$ cat src/rtl/lte_ul_pkg.sv
// lte_ul_pkg: shared constants, tagged word type and mask helper for the uplink antenna demux
package lte_ul_pkg;
  localparam int ANT_NUM = 8;
  localparam int SLOT_W = 3;
  typedef struct packed {
    logic sof;
    logic last;
    logic [SLOT_W-1:0] ant_id;
    logic [31:0] data;
  } ul_ant_word_t;
  function automatic logic [SLOT_W-1:0] hi_bit_idx(input logic [ANT_NUM-1:0] mask);
    hi_bit_idx = '0;
    for (int i = 0; i < ANT_NUM; i++) if (mask[i]) hi_bit_idx = SLOT_W'(i);
  endfunction
endpackage

$ cat src/rtl/lte_ul_sync_fifo.sv
// lte_ul_sync_fifo: single-clock show-ahead FIFO with full/empty and occupancy count
module lte_ul_sync_fifo #(
  parameter int W = 37,
  parameter int DEPTH = 16
) (
  input  logic                     clk,
  input  logic                     asy_rst_n,
  input  logic                     i_wr,
  input  logic [W-1:0]             i_wdata,
  input  logic                     i_rd,
  output logic [W-1:0]             o_rdata,
  output logic                     o_full,
  output logic                     o_empty,
  output logic [$clog2(DEPTH):0]   o_cnt
);
  localparam int AW = $clog2(DEPTH);
  logic [W-1:0] mem_q [DEPTH];
  logic [AW-1:0] wptr_q, wptr_d, rptr_q, rptr_d;
  logic [AW:0] cnt_q, cnt_d;
  logic wr_ok, rd_ok;
  assign o_full = cnt_q == (AW+1)'(DEPTH);
  assign o_empty = cnt_q == '0;
  assign o_cnt = cnt_q;
  assign o_rdata = mem_q[rptr_q];
  // full is judged on the start-of-cycle occupancy, so a same-cycle pop never rescues a write
  always_comb begin
    wr_ok = i_wr & ~o_full;
    rd_ok = i_rd & ~o_empty;
    wptr_d = wptr_q + AW'(wr_ok);
    rptr_d = rptr_q + AW'(rd_ok);
    cnt_d = cnt_q + (AW+1)'(wr_ok) - (AW+1)'(rd_ok);
  end
  // storage array carries no reset; emptiness is tracked by the pointers
  always_ff @(posedge clk) begin
    if (wr_ok) mem_q[wptr_q] <= i_wdata;
  end
  // pointer and occupancy state
  always_ff @(posedge clk or negedge asy_rst_n) begin
    if (!asy_rst_n) begin
      wptr_q <= '0;
      rptr_q <= '0;
      cnt_q <= '0;
    end else begin
      wptr_q <= wptr_d;
      rptr_q <= rptr_d;
      cnt_q <= cnt_d;
    end
  end
endmodule

$ cat src/rtl/lte_ul_ant_demux.sv
// lte_ul_ant_demux: drops disabled antenna slots from the 8-slot TDM stream, tags and buffers the rest
module lte_ul_ant_demux
  import lte_ul_pkg::*;
#(
  parameter int FIFO_DEPTH = 16,
  parameter int GCNT_W = 16
) (
  input  logic                clk,
  input  logic                asy_rst_n,
  input  logic                i_fram_hd,
  input  logic                i_ant8_sel,
  input  logic [31:0]         i_data,
  input  logic                i_data_valid,
  input  logic [ANT_NUM-1:0]  i_ant_en,
  input  logic                i_clr,
  output logic [31:0]         o_data,
  output logic [SLOT_W-1:0]   o_ant_id,
  output logic                o_sof,
  output logic                o_last,
  output logic                o_valid,
  input  logic                i_ready,
  output logic [GCNT_W-1:0]   o_grp_cnt,
  output logic                o_align_err,
  output logic                o_ovf
);
  logic [SLOT_W-1:0] slot_q, slot_d, exp_slot;
  logic [ANT_NUM-1:0] mask_q, mask_d;
  logic [GCNT_W-1:0] gcnt_q, gcnt_d, grp_cnt_q, grp_cnt_d;
  logic sel_seen_q, sel_seen_d, pend_q, pend_d, arm_q, arm_d;
  logic align_q, align_d, ovf_q, ovf_d, s1_vld_q, s1_vld_d;
  logic slot0, hd, fwd, sof, pend_eff, arm_eff, fifo_full, fifo_empty;
  ul_ant_word_t s1_q, s1_d, fifo_rdata, head;
  logic [$clog2(FIFO_DEPTH):0] fifo_cnt;
  // slot tracking, mask latch, SOF arming, group count and sticky flags for one valid beat
  always_comb begin
    exp_slot = slot_q + 1'b1;
    slot_d = !i_data_valid ? slot_q : i_ant8_sel ? '0 : exp_slot;
    slot0 = i_data_valid && slot_d == '0;
    hd = i_data_valid & i_fram_hd;
    mask_d = slot0 ? i_ant_en : mask_q;
    fwd = i_data_valid && mask_d[slot_d];
    sel_seen_d = sel_seen_q | (i_data_valid & i_ant8_sel);
    pend_eff = pend_q | hd;
    arm_eff = arm_q | (slot0 & pend_eff);
    sof = fwd & arm_eff;
    pend_d = slot0 ? 1'b0 : pend_eff;
    arm_d = arm_eff & ~sof;
    grp_cnt_d = hd ? gcnt_q : grp_cnt_q;
    gcnt_d = hd ? (slot0 ? GCNT_W'(1) : '0) : !slot0 ? gcnt_q : &gcnt_q ? gcnt_q : gcnt_q + 1'b1;
    align_d = (i_data_valid && (i_ant8_sel ? (sel_seen_q && exp_slot != '0) : exp_slot == '0))
              | (align_q & ~i_clr);
    ovf_d = (s1_vld_q & fifo_full) | (ovf_q & ~i_clr);
    s1_vld_d = fwd;
    s1_d = '{sof: sof, last: slot_d == hi_bit_idx(mask_d), ant_id: slot_d, data: i_data};
  end
  // stage-1 register: state plus the tagged word heading into the FIFO
  always_ff @(posedge clk or negedge asy_rst_n) begin
    if (!asy_rst_n) begin
      slot_q <= '1;
      mask_q <= '0;
      gcnt_q <= '0;
      grp_cnt_q <= '0;
      sel_seen_q <= 1'b0;
      pend_q <= 1'b0;
      arm_q <= 1'b0;
      align_q <= 1'b0;
      ovf_q <= 1'b0;
      s1_vld_q <= 1'b0;
      s1_q <= '0;
    end else begin
      slot_q <= slot_d;
      mask_q <= mask_d;
      gcnt_q <= gcnt_d;
      grp_cnt_q <= grp_cnt_d;
      sel_seen_q <= sel_seen_d;
      pend_q <= pend_d;
      arm_q <= arm_d;
      align_q <= align_d;
      ovf_q <= ovf_d;
      s1_vld_q <= s1_vld_d;
      s1_q <= s1_d;
    end
  end
  lte_ul_sync_fifo #(.W($bits(ul_ant_word_t)), .DEPTH(FIFO_DEPTH)) u_fifo (
    .clk(clk),
    .asy_rst_n(asy_rst_n),
    .i_wr(s1_vld_q),
    .i_wdata(s1_q),
    .i_rd(o_valid & i_ready),
    .o_rdata(fifo_rdata),
    .o_full(fifo_full),
    .o_empty(fifo_empty),
    .o_cnt(fifo_cnt)
  );
  // head fields read as zero while the FIFO holds nothing
  always_comb begin
    head = fifo_empty ? '0 : fifo_rdata;
  end
  assign o_valid = fifo_cnt != '0;
  assign o_data = head.data;
  assign o_ant_id = head.ant_id;
  assign o_sof = head.sof;
  assign o_last = head.last;
  assign o_grp_cnt = grp_cnt_q;
  assign o_align_err = align_q;
  assign o_ovf = ovf_q;
endmodule

$ cat config.mk
export PLATFORM = asap7
export DESIGN_NAME = lte_ul_ant_demux
export DESIGN_NICKNAME = d
export VERILOG_FILES = /design/src/rtl/lte_ul_pkg.sv /design/src/rtl/lte_ul_sync_fifo.sv /design/src/rtl/lte_ul_ant_demux.sv
export SDC_FILE = /design/constraint.sdc
export NUM_CORES = 1
export LEC_CHECK = 0
export ABC_AREA = 1
export BUFFER_PORTS_ARGS = -buffer_cell BUFx2_ASAP7_75t_R
export CORE_AREA = 1 1 26.6 52.2
export CORNER = TC
export DETAILED_ROUTE_END_ITERATION = 7
export DIE_AREA = 0 0 27.6 53.2
export GPL_TIMING_DRIVEN = 0
export MAX_ROUTING_LAYER = M5
export SLEW_MARGIN = 5
export SYNTH_ARGS = -nofsm -noshare
export SYNTH_HDL_FRONTEND = slang
export SYNTH_SLANG_ARGS = --single-unit
$ cat constraint.sdc
# times in ps, capacitances in fF
create_clock -name clk -period 440 [get_ports clk]
set_clock_uncertainty 15 [all_clocks]
set_input_delay 88 -clock clk [delete_from_list [all_inputs] [get_ports clk]]
set_output_delay 88 -clock clk [all_outputs]
set_load 0.5 [all_outputs]
== After elaboration in Yosys (flattened, before gate mapping) ==
Memories as Yosys holds them, arrays and structs flattened.
Cells that the tools add are included.
Widths: inputs -> output; s select.
Word-level totals
  output and inout bits: 56
  bits in latches: 0
  memories kept: 1
  bits in writable memories: 592
  input bits: 47
  word-level logic and storage cells: 81
  register bits after elaboration: 99
  ROM bits: 0
Operators by class
  divide/modulo/power cells: 0
  add/sub/neg operators: 6
  $lt $le $gt $ge: 1
  multipliers: 0
  reductions and logical operators: 12
  equality and inequality tests: 3
  shift operators: 0
  bitwise operators: 20
  muxes and demuxes: 21
Memories
  u_fifo.mem_q: depth 16, width 37, read ports 1, clocked after Yosys merged registers in 0, write ports 1, RTL line lte_ul_sync_fifo.sv:17  | logic [W-1:0] mem_q [DEPTH];
Operators with widths (count)
  $mux 16: 3
  $mux 37: 1
  $mux 3: 7
  $add 16x1->16 const B: 1
  $reduce_and 16->1: 1
  $and 1x1->1: 11
  $add 4x1->4: 2
  $mux 8: 1
  $mux 1: 7
  $logic_not 3->1: 2
  $add 5x1->5: 1
  $eq 5x5->1 const B: 1
  $logic_not 5->1: 1
  $or 1x1->1: 5
  $reduce_bool 5->1: 1
  $sub 5x1->5: 1
  $logic_and 1x1->1: 4
  $lt 3x4->1 const B: 1
  $not 1->1: 4
  $add 3x1->3 const B: 1
  $bmux 1 s3: 1
  $eq 3x3->1: 1
  $reduce_bool 3->1: 1
  $mux 2: 1
  other kinds (3): 3

== Depth between registers and ports, before layout ==
Gate-level depths: netlist of run 1.
  depth after elaboration: 14
  mapped depth: 12

== By module ==
From an unflattened synthesis of run 1, not the netlist that was laid out.
Unflattened totals
  cells, all modules: 4545
  area total of the unflattened synthesis: 580.823 µm²
Modules (own cells, without submodules)
  lte_ul_sync_fifo: instances 1, area each 516.686 µm², cells each 4081
  lte_ul_ant_demux: instances 1, area each 64.137 µm², cells each 464

== Least setup slack after synthesis of run 1 ==
Ideal clock, no wire load.
  kind: register to output
  start point: reg u_fifo.rptr_q[0]
  end point: out o_data[30]
  cell stages (with the launch flop): 10
  setup slack: 62.6 ps
  arrival time: 274.4 ps
  data required time: 337.0 ps
  buffers on the path: 3
  path through: DFFASRHQNx1 -> BUFx2 -> INVx1 -> BUFx2 -> BUFx2 -> AO21x1 -> AO21x1 -> AO21x1 -> AO21x1 -> AOI21x1
On the way
  word-level cells in the longest chain between the ends: 2
RTL lines
  from (decl): RTL line lte_ul_sync_fifo.sv:18  | logic [AW-1:0] wptr_q, wptr_d, rptr_q, rptr_d;
  from (signal assigned): RTL line lte_ul_sync_fifo.sv:45  | rptr_q <= rptr_d;
  $mem_v2 16x37
  $mux 37: RTL line lte_ul_ant_demux.sv:97  | head = fifo_empty ? '0 : fifo_rdata;
  to (decl): RTL line lte_ul_ant_demux.sv:16  | output logic [31:0] o_data,
Every way passes these cells.

== Worst setup path after layout of run 1 ==
  start point: reg u_fifo.rptr_q[0]
  end point: out o_data[22]
The elaborated chain is that of the path after synthesis.

==> results.toml, run 1 <==
[floorplanning]
die_h_um = 53.20
pin_count = 103
die_area_um2 = 1468
fp-row-count = 189
initial_core_util_pct = 34.75
core_um2 = 1303
die-width_um = 27.60

[pwr]
switchingPower_mw = 3.442
swShare_pct = 33.51
p_int_mw = 6.827
pwr-share-clk_pct = 15.7
p_comb_share_pct = 47.1
seq_power_share_pct = 37.2
vdd_drop_max_mv = 5.611
total_power_mw = 10.27
p_per_area_nw_per_um2 = 20030
leakage_nw = 428.8

[critical_path]
worstSetupEndpointType = "primary output"
path_cells = "BUFx6f, INVx8, BUFx12f, BUFx6f, AO21x1, AO21x1, AO21x1, AO21x1, AOI21x1, BUFx3"
cpPeakStageDelay_ps = 61
cp_num_buf_inv = 5
worst_ep_required_time_ps = 337
crit_family = "buffers and inverters"
critPathLaunchType = "register"
crit_top_cell = "AO21x1"
worstSetupPathType = "reg2out"
critical_path.max_fanout = 10
crit_path_top_delay_cell = "DFFASRHQNx1"
crit_arrival_ps = 381

[clock_network]
clkLatencyLatePin_ps = 87
cts_max_path_buffers = 3
htree_levels = 2
cts_buffers = 35
clk_pin_slew_ps = 19
cts_tree = "done"
cts_sinks = 691
cts_root_buf = "BUFx16f"

[synth]
netlist.area_leader.share_pct = 38.12
synthCells = 3391
synthAdderAreaFrac_pct = 0.04507
synth_comb_area_leader = "compound AO/OA/AOI/OAI gates"
yosysWarningCount = 1
synth-async-reset-ratio_pct = 14.33
synth-simple-area-share_pct = 14.94
synth_area_leader_cell = "DFFHQNx1"
ys.flop_type = "DFFHQNx1"
syn_area_um2 = 452.9
synth-xor-area-share_pct = 0.7823
synth_compound_area_share_pct = 30.76
ys_types = 35
ys_seq_elements = 691
syn_area_per_cell_um2 = 0.1336
yosys-top-cells-area = "DFFHQNx1 38%, AO21x1 22%, DFFASRHQNx1 8.3%"
seq_area_frac_synth_pct = 46.40

[sta]
min_period_over_period_pct = 110.1
hold_ws_ps = 8.141
rsz0062_at_grt = "yes"
setup_slack_ps = -44.27
drv_slew = 0
setup_viol = 37
fmax_mhz = 2065
fin_crit_ps = 484.3
tightest_slew_ps = 121.3
final_hold_viol_count = 0
finalSetupTns_ps = -1395
slew_headroom_pct = 62.10

[cells_and_area]
syn_to_final_growth_pct = 13.19
layout-drive-gt1-share_pct = 24.42
finish.utilization_pct = 39.33
final_nets = 3758
layout_commonest_cell = "AO21x1"
fillers = 6489
fin_area_um2 = 512.6
final_cell_mix = "1132 x AO21x1, 592 x DFFHQNx1, 342 x NOR2x1, 341 x NAND2x1, 301 x OA21x2"
final_cells = 4208
antenna_cells = 0

[drt]
vias = 32100
wl_m4_um = 757
wl_per_cell_um = 3.250
wl_m2_um = 4477
wl_um = 13670
drc_errors = 0
drt_iter0_drc = 588
m3_length_um = 8010
ant_nets = 0
drt_pass1_iterations = 5
routed_via_density = 7.628

[placement]
dp_hpwl_um = 9952
placed_area_um2 = 479.2
port_buffers = 102
pre_cts_slack_ps = -59.45
place.gp.congestion = 0.6877
dpl.cell_count = 4066

[run_status]
outcome = "finished with violations"
failed_checks = "setup timing"

[flow_run]
maxCapViolCount = 0

[global_route]
grt_pass1_wl_um = 18930
grt_usage_pct = 14.13
grt-ovfl-total = 0
grt_pass1_vias = 28510
grt_max_degree = 49

[worst_hold_path]
min_path_type = "in2async"
[worst reg2reg max path, delay by kind of cell (launching register included)]
family | cells | stage delay [ps]
and+or+nand+nor | 6 | 175
DFF | 1 | 71
AOI/OAI and AO/OA | 2 | 60
xor gates and xnor gates | 1 | 33
adders and majority gates | 1 | 22
buffers and inverters | 1 | 22
[path summary, 6_finish.rpt]
kind	startpoint	to	slack, ps	cells after the start
min in group clk	i_ant8_sel	sel_seen_q$_DFF_PN0_	14	2
setup / recovery	u_fifo.rptr_q[0]$_DFF_PN0_	o_data[22]	-44	10
max in group asynchronous	asy_rst_n	s1_q[27]$_DFF_PN0_	275	3
hold / removal	asy_rst_n	s1_q[7]$_DFF_PN0_	8	2
setup reg to reg	u_fifo.o_cnt[2]$_DFF_PN0_	u_fifo.o_cnt[4]$_DFF_PN0_	22	11
hold reg to reg	pend_q$_DFF_PN0_	pend_q$_DFF_PN0_	43	1
[power groups by stage]
stage / Combinational [mW] / Clock, mW / Sequential [mW]
2_1_floorplan: 3.67 / 0 / 3.83
3_3_place_gp: 4.46 / 0 / 3.89
3_5_place_dp: 4.48 / 0 / 3.89
4_1_cts: 4.78 / 1.61 / 3.82
5_1_grt: 5.00 / 1.66 / 3.86
6_report: 4.84 / 1.61 / 3.82
[Yosys cell counts (all sizes together) (10+ instances only)]
master     count
AND2          12
AND3          10
AO21        1136
AOI21         50
BUF          302
DFFASRHQN     99
DFFHQN       592
INV          118
NAND2        350
NAND3         13
NOR2         351
OA21         301
OAI21         21
XOR2          20
[sequential cells by signal, summed over array words and instances, names as in the netlist]
signal	count
sel_seen_q	1
pend_q	1
mask_q	8
gcnt_q	16
o_grp_cnt	16
o_align_err	1
u_fifo.wptr_q	4
o_ovf	1
u_fifo.rptr_q	4
u_fifo.mem_q	592
s1_vld_q	1
u_fifo.o_cnt	5
slot_q	3
arm_q	1
s1_q	37
[timing repair]
| item | 4_1_cts | 5_1_grt |
|---|---|---|
| setup buffers | 4 | 1 |
| pin swaps | 13 | 17 |
| cloned | 8 | 1 |
| gates resized for setup | 258 | 23 |
| hold buffers | 66 | 0 |
| endpoints found under the setup margin | 38 | 38 |
| endpoints found under the hold margin | 42 | 0 |
[per-layer routing]
metal | vias up | global-route usage (%) | share of wire, %
M1 | 11860 | - | -
M2 | 18550 | 20.59 | 33
M3 | 1478 | 27.26 | 59
M4 | 210 | 1.249 | 5.5
M5 | 0 | 2.442 | 3.1
M6 | 0 | - | 0
M7 | - | - | 0
[cells by family (layout without fill, tap and decap cells)]
group,count (synthesis),count (layout)
compound gates,1514,1514
xor+xnor,22,22
flops,691,691
buf+inv,420,666
simple gates,742,742
fa+ha+maj,1,1
other cells,1,99
[layout make-up]
type                    instances  area [µm²]  area share (%)
clock buffers                  49       17.63           3.439
tie cells                      99       4.330          0.8447
repair buffers                183       15.27           2.978
well taps                     473       13.79           2.691
flip-flops and latches        691       210.2           41.00
multi-input cells            2279       210.7           41.11
plain buffers                 302       33.30           6.496
inverters                     118       5.365           1.047
clock inverters                13       1.968          0.3840
repair inverters                1     0.08748         0.01707
No activity file was read; power rests on OpenSTA's default activity.
==> run 2, diff against run 1 <==
CORE_AREA = 1 1 24.9 48.9   (was 1 1 26.6 52.2)
DIE_AREA = 0 0 25.9 49.9   (was 0 0 27.6 53.2)
SETUP_SLACK_MARGIN = 50.0   (was not set)
TNS_END_PERCENT = 1   (was not set)
==> run 2 against run 1 <==
Net effect: the flow still finishes with violations (setup timing); global-route usage rose by 1.3 points; critical path depth fell by 1; flip-flop and latch count did not move; utilization rose by 5.5 points; count of clock-buffer cells in the layout fell by 3; worst setup slack got worse by 2.9 ps; register-to-register slack got worse by 2 ps; worst hold slack improved by 3.6 ps; routed wire length fell by 4.0%; non-clock buffer count fell by 4; final cell count fell by 2.9%; largest cell class unchanged.
==> results.toml, run 2 (same netlist as run 1, synthesis figures left out) <==
[sta]
min_period_over_period_pct = 110.7
rsz0062_at_grt = "yes"
slew_headroom_pct = 64.60
final_hold_viol_count = 0
hold_ws_ps = 11.79
setup_viol = 37
tightest_slew_ps = 113.3
fin_crit_ps = 487.2
setup_slack_ps = -47.16
fmax_mhz = 2053
drv_slew = 0

[cells_and_area]
antenna_cells = 0
layout_commonest_cell = "AO21x1"
layout-drive-gt1-share_pct = 25.15
multi_input_area_um2 = 212.6
fin_area_um2 = 510.8
syn_to_final_growth_pct = 12.79
largest_reg_flops = 592
final_nets = 3754
final_cell_mix = "1134 x AO21x1, 592 x DFFHQNx1, 337 x NAND2x1, 319 x NOR2x1, 301 x OA21x2"
seq_area_um2 = 210.2
fillers = 5611
regMostFlops = "u_fifo.mem_q"
top_regs = "u_fifo.mem_q x592, s1_q x37"

[global_route]
grt_pass1_vias = 28480
grt_max_degree = 41
grt_pass1_wl_um = 18510
grt-ovfl-total = 0
grt_usage_pct = 15.48

[pwr]
leakage_nw = 434.9
total_power_mw = 10.14
p_per_area_nw_per_um2 = 19850
vdd_drop_max_mv = 6.962

[placement]
place.gp.congestion = 0.6481
placed_area_um2 = 475.6
port_buffers = 102
dp_hpwl_um = 8911

[clock_network]
cts_max_path_buffers = 3
cts_tree = "done"
clkLatencyLatePin_ps = 86
cts_buffers = 35
htree_levels = 2
cts_root_buf = "BUFx16f"
cts_sinks = 691
clk_pin_slew_ps = 19

[drt]
wl_um = 13130
drc_errors = 0
drt_pass1_iterations = 4
ant_nets = 0
wl_per_cell_um = 3.212
drt_iter0_drc = 673
m3_length_um = 6709
wl_m4_um = 1073
routed_via_density = 7.984
vias = 32630
wl_m2_um = 5137

[floorplanning]
die_area_um2 = 1292
core_um2 = 1141
fp-row-count = 177
pin_count = 103
die_h_um = 49.90
initial_core_util_pct = 39.70
die-width_um = 25.90

[worst_hold_path]
min_path_type = "in2reg"

[critical_path]
critical_path.max_fanout = 10
worstSetupEndpointType = "primary output"
cpPeakStageDelay_ps = 63
worst_ep_required_time_ps = 337
crit_arrival_ps = 384
path_cells = "BUFx6f, BUFx6f, BUFx6f, AO21x1, AO21x1, AO21x1, AO21x1, AOI21x1, BUFx3"
crit_path_top_delay_cell = "DFFASRHQNx1"
crit_top_cell = "AO21x1"
critPathLaunchType = "register"
worstSetupPathType = "reg2out"

[flow_run]
maxCapViolCount = 0

[run_status]
failed_checks = "setup timing"
outcome = "finished with violations"
run 2: cell types whose count changed in the layout (fill, tap and decap cells not counted), sizes merged:
cell  previous run  this run
BUF            534       527
INV            129       134
run 2: where the power goes:
group | internal (mW) | switching (mW) | leakage (nW)
combinational | 2.60 | 2.16 | 256
clock | 0.855 | 0.691 | 28.6
sequential | 3.27 | 0.565 | 150
run 2: final cells by class:
cell class                 instances  share of cell area, %
tap                              354                  2.021
multi-input combinational       2279                  41.63
buffer                           302                  6.862
clock buffer                      46                  3.194
sequential                       691                  41.14
inverter                         118                  1.048
clock inverter                    18                 0.4909
tie                               99                 0.8477
timing repair inverter             1                0.01713
timing repair buffer             179                  2.752
run 2: final timing paths:
check                                            from                        end  slack (ps)  cells after the start
max                        u_fifo.rptr_q[0]$_DFF_PN0_                  o_data[4]         -47                      9
min                                       i_ant_en[0]        mask_q[0]$_DFF_PN0_          12                      2
max reg2reg                 u_fifo.o_cnt[1]$_DFF_PN0_  u_fifo.o_cnt[4]$_DFF_PN0_          20                     11
min reg2reg                          pend_q$_DFF_PN0_           pend_q$_DFF_PN0_          43                      1
max in group asynchronous                   asy_rst_n        slot_q[0]$_DFF_PN1_         287                      3
min in group asynchronous                   asy_rst_n  o_grp_cnt[14]$_DFFE_PN0P_          19                      2
run 2: critical path: cells and delay by family, from the launching register on:
family	cells	cell delay, ps
buf+inv	4	108
compound gates	5	115
flops	1	63
run 2: routing by layer:
| layer | vias up | GRT usage, % | share of wire (%) |
|---|---|---|---|
| M2 | 18690 | 27.71 | 39 |
| M5 | 0 | 1.444 | 1.6 |
| M7 | - | - | 0 |
| M6 | 0 | - | 0 |
| M3 | 1927 | 25.87 | 51 |
| M1 | 11850 | - | - |
| M4 | 159 | 2.354 | 8.2 |
run 2: metrics by stage:
| step | worst slack [ps] | std cells | TNS [ps] | utilization, % |
|---|---|---|---|---|
| CTS | -46.81 | 4087 | -1589 | 44.34 |
| global route | -58.63 | 4087 | -1917 | 44.78 |
| finish | -47.16 | 4087 | -1447 | 44.78 |
| floorplan | 62.55 | 3489 | 0 | - |
| detailed placement | -70.23 | 3947 | -2093 | 41.70 |
| global placement | -64.45 | 3945 | -1893 | 41.64 |
run 2: timing repair:
item | CTS | global route
gates resized for setup | 214 | 94
endpoints found under the hold margin | 54 | 0
gates cloned | 5 | 0
setup endpoints to repair | 39 | 373
hold buffers | 65 | 0
setup buffers | 6 | 0
pin swaps | 11 | 30
==> run 3, diff against run 2 <==
CELL_PAD_IN_SITES_DETAIL_PLACEMENT = 0   (was not set)
CELL_PAD_IN_SITES_GLOBAL_PLACEMENT = 2   (was not set)
GPL_TIMING_DRIVEN = not set   (was 0)
PLACE_DENSITY_LB_ADDON = 0.1   (was not set)
==> run 3 against run 2 <==
Net effect: the flow still finishes with violations (setup timing); total power is 1.6% lower; global-route usage down 2.2 points; utilization decreased by 1.1 points; first-iteration DRC count is 4.9% higher; combinational power shrank 4%; die area unchanged; register-to-register slack got worse by 4 ps.
==> results.toml, run 3 (same netlist as run 1, synthesis figures left out) <==
[global_route]
grt_pass1_wl_um = 16390
grt_max_degree = 91
grt_pass1_vias = 27130
grt-ovfl-total = 0
grt_usage_pct = 13.31

[sta]
drv_slew = 0
setup_slack_ps = -67.71
slew_headroom_pct = 35.32
hold_ws_ps = 13.29
tightest_slew_ps = 207.0
rsz0062_at_grt = "yes"
setup_viol = 37
min_period_over_period_pct = 115.4
fin_crit_ps = 507.7
final_hold_viol_count = 0
fmax_mhz = 1970

[critical_path]
cp_num_buf_inv = 3
crit_family = "compound AO/OA/AOI/OAI gates"
crit_arrival_ps = 405
worstSetupEndpointType = "primary output"
crit_top_cell = "AO21x1"
worst_ep_required_time_ps = 337
crit_path_top_delay_cell = "DFFASRHQNx1"
critical_path.max_fanout = 52
critPathLaunchType = "register"
path_cells = "BUFx6f, BUFx24, AO21x1, AO21x1, AO21x1, AO21x1, AOI21x1, BUFx3"
cpPeakStageDelay_ps = 62
worstSetupPathType = "reg2out"

[drt]
wl_um = 11370
ant_nets = 0
drt_pass1_iterations = 4
vias = 29850
wl_per_cell_um = 2.899
drt_iter0_drc = 706
drc_errors = 0
routed_via_density = 7.611

[cells_and_area]
seq_area_um2 = 210.2
top_regs = "u_fifo.mem_q x592, s1_q x37"
syn_to_final_growth_pct = 10.03
fin_area_um2 = 498.3
regMostFlops = "u_fifo.mem_q"
final_cells = 3922
layout_commonest_cell = "AO21x1"
final_nets = 3591
multi_input_area_um2 = 212.8
layout-drive-gt1-share_pct = 21.72
antenna_cells = 0
final_cell_mix = "1134 x AO21x1, 592 x DFFHQNx1, 332 x NAND2x1, 326 x NOR2x1, 301 x OA21x2"
largest_reg_flops = 592
fillers = 5656

[clock_network]
cts_sinks = 691
cts_max_path_buffers = 3
clkLatencyLatePin_ps = 88
cts_buffers = 35
clk_pin_slew_ps = 18
cts_tree = "done"
htree_levels = 2
cts_root_buf = "BUFx16f"

[floorplanning]
die_area_um2 = 1292
pin_count = 103
die_h_um = 49.90
fp-row-count = 177
initial_core_util_pct = 39.70
die-width_um = 25.90
core_um2 = 1141

[run_status]
failed_checks = "setup timing"
outcome = "finished with violations"

[placement]
port_buffers = 102
dp_hpwl_um = 6260
placed_area_um2 = 464.1
place.gp.congestion = 0.6040
dpl.cell_count = 3762

[pwr]
seq_power_share_pct = 38.3
pwr-share-clk_pct = 15.9
p_comb_share_pct = 45.8
leakage_nw = 414.9
swShare_pct = 32.17
switchingPower_mw = 3.210
p_per_area_nw_per_um2 = 20030
p_int_mw = 6.770
vdd_drop_max_mv = 6.019

[flow_run]
maxCapViolCount = 0

[worst_hold_path]
min_path_type = "in2reg"
==> run 3: worst paths after layout <==
path	startpoint	to	slack, ps	cells after the start
max in group asynchronous	asy_rst_n	s1_q[29]$_DFF_PN0_	281	4
setup / recovery	u_fifo.rptr_q[1]$_DFF_PN0_	o_data[19]	-68	8
hold / removal	i_ant8_sel	sel_seen_q$_DFF_PN0_	13	2
min in group asynchronous	asy_rst_n	s1_q[9]$_DFF_PN0_	20	3
setup reg to reg	u_fifo.o_cnt[3]$_DFF_PN0_	u_fifo.mem_q[10][24]$_DFFE_PP_	16	9
hold reg to reg	pend_q$_DFF_PN0_	pend_q$_DFF_PN0_	43	1
==> run 3: area by class of cell <==
class	instances	area share (%)
Tie cell	99	0.8690
Sequential cell	691	42.18
Timing Repair Buffer	319	7.268
Inverter	118	1.086
Clock inverter	8	0.1814
Tap cell	354	2.072
Clock buffer	54	3.640
Multi-Input combinational cell	2279	42.71
==> run 3: stage by stage <==
step	util (%)	setup slack (ps)	total power, mW	setup TNS (ps)
6_report	43.68	-67.71	9.981	-1753
5_1_grt	43.68	-89.57	10.32	-2439
4_1_cts	43.42	-53.00	9.950	-1836
3_5_place_dp	40.68	14.48	8.140	0
3_3_place_gp	40.68	16.73	8.138	0
2_1_floorplan	-	62.55	7.495	0
==> run 3: what timing repair did <==
action | in CTS | in global routing
hold buffers | 69 | 0
pin swaps | 57 | 69
setup buffers | 9 | 3
resized for setup | 101 | 43
endpoints found under the setup margin | 162 | 191
hold endpoints to repair | 50 | 0
cloned | 13 | 4
==> run 3: routing by layer <==
metal  wire length (µm)  track usage [%]  up-vias
M1                    -                -    11520
M5                  157            1.315        0
M3                 5874            22.49      987
M6                    0                -        0
M4                  475            1.154      124
M2                 4862            24.31    17220
M7                    0                -        -
==> run 3: power groups by stage <==
| stage | clock network, mW | registers, mW | logic, mW |
|---|---|---|---|
| 2_1_floorplan | 0 | 3.83 | 3.67 |
| 3_3_place_gp | 0 | 3.89 | 4.25 |
| 3_5_place_dp | 0 | 3.89 | 4.25 |
| 4_1_cts | 1.61 | 3.82 | 4.52 |
| 5_1_grt | 1.66 | 3.87 | 4.79 |
| 6_report | 1.59 | 3.83 | 4.57 |
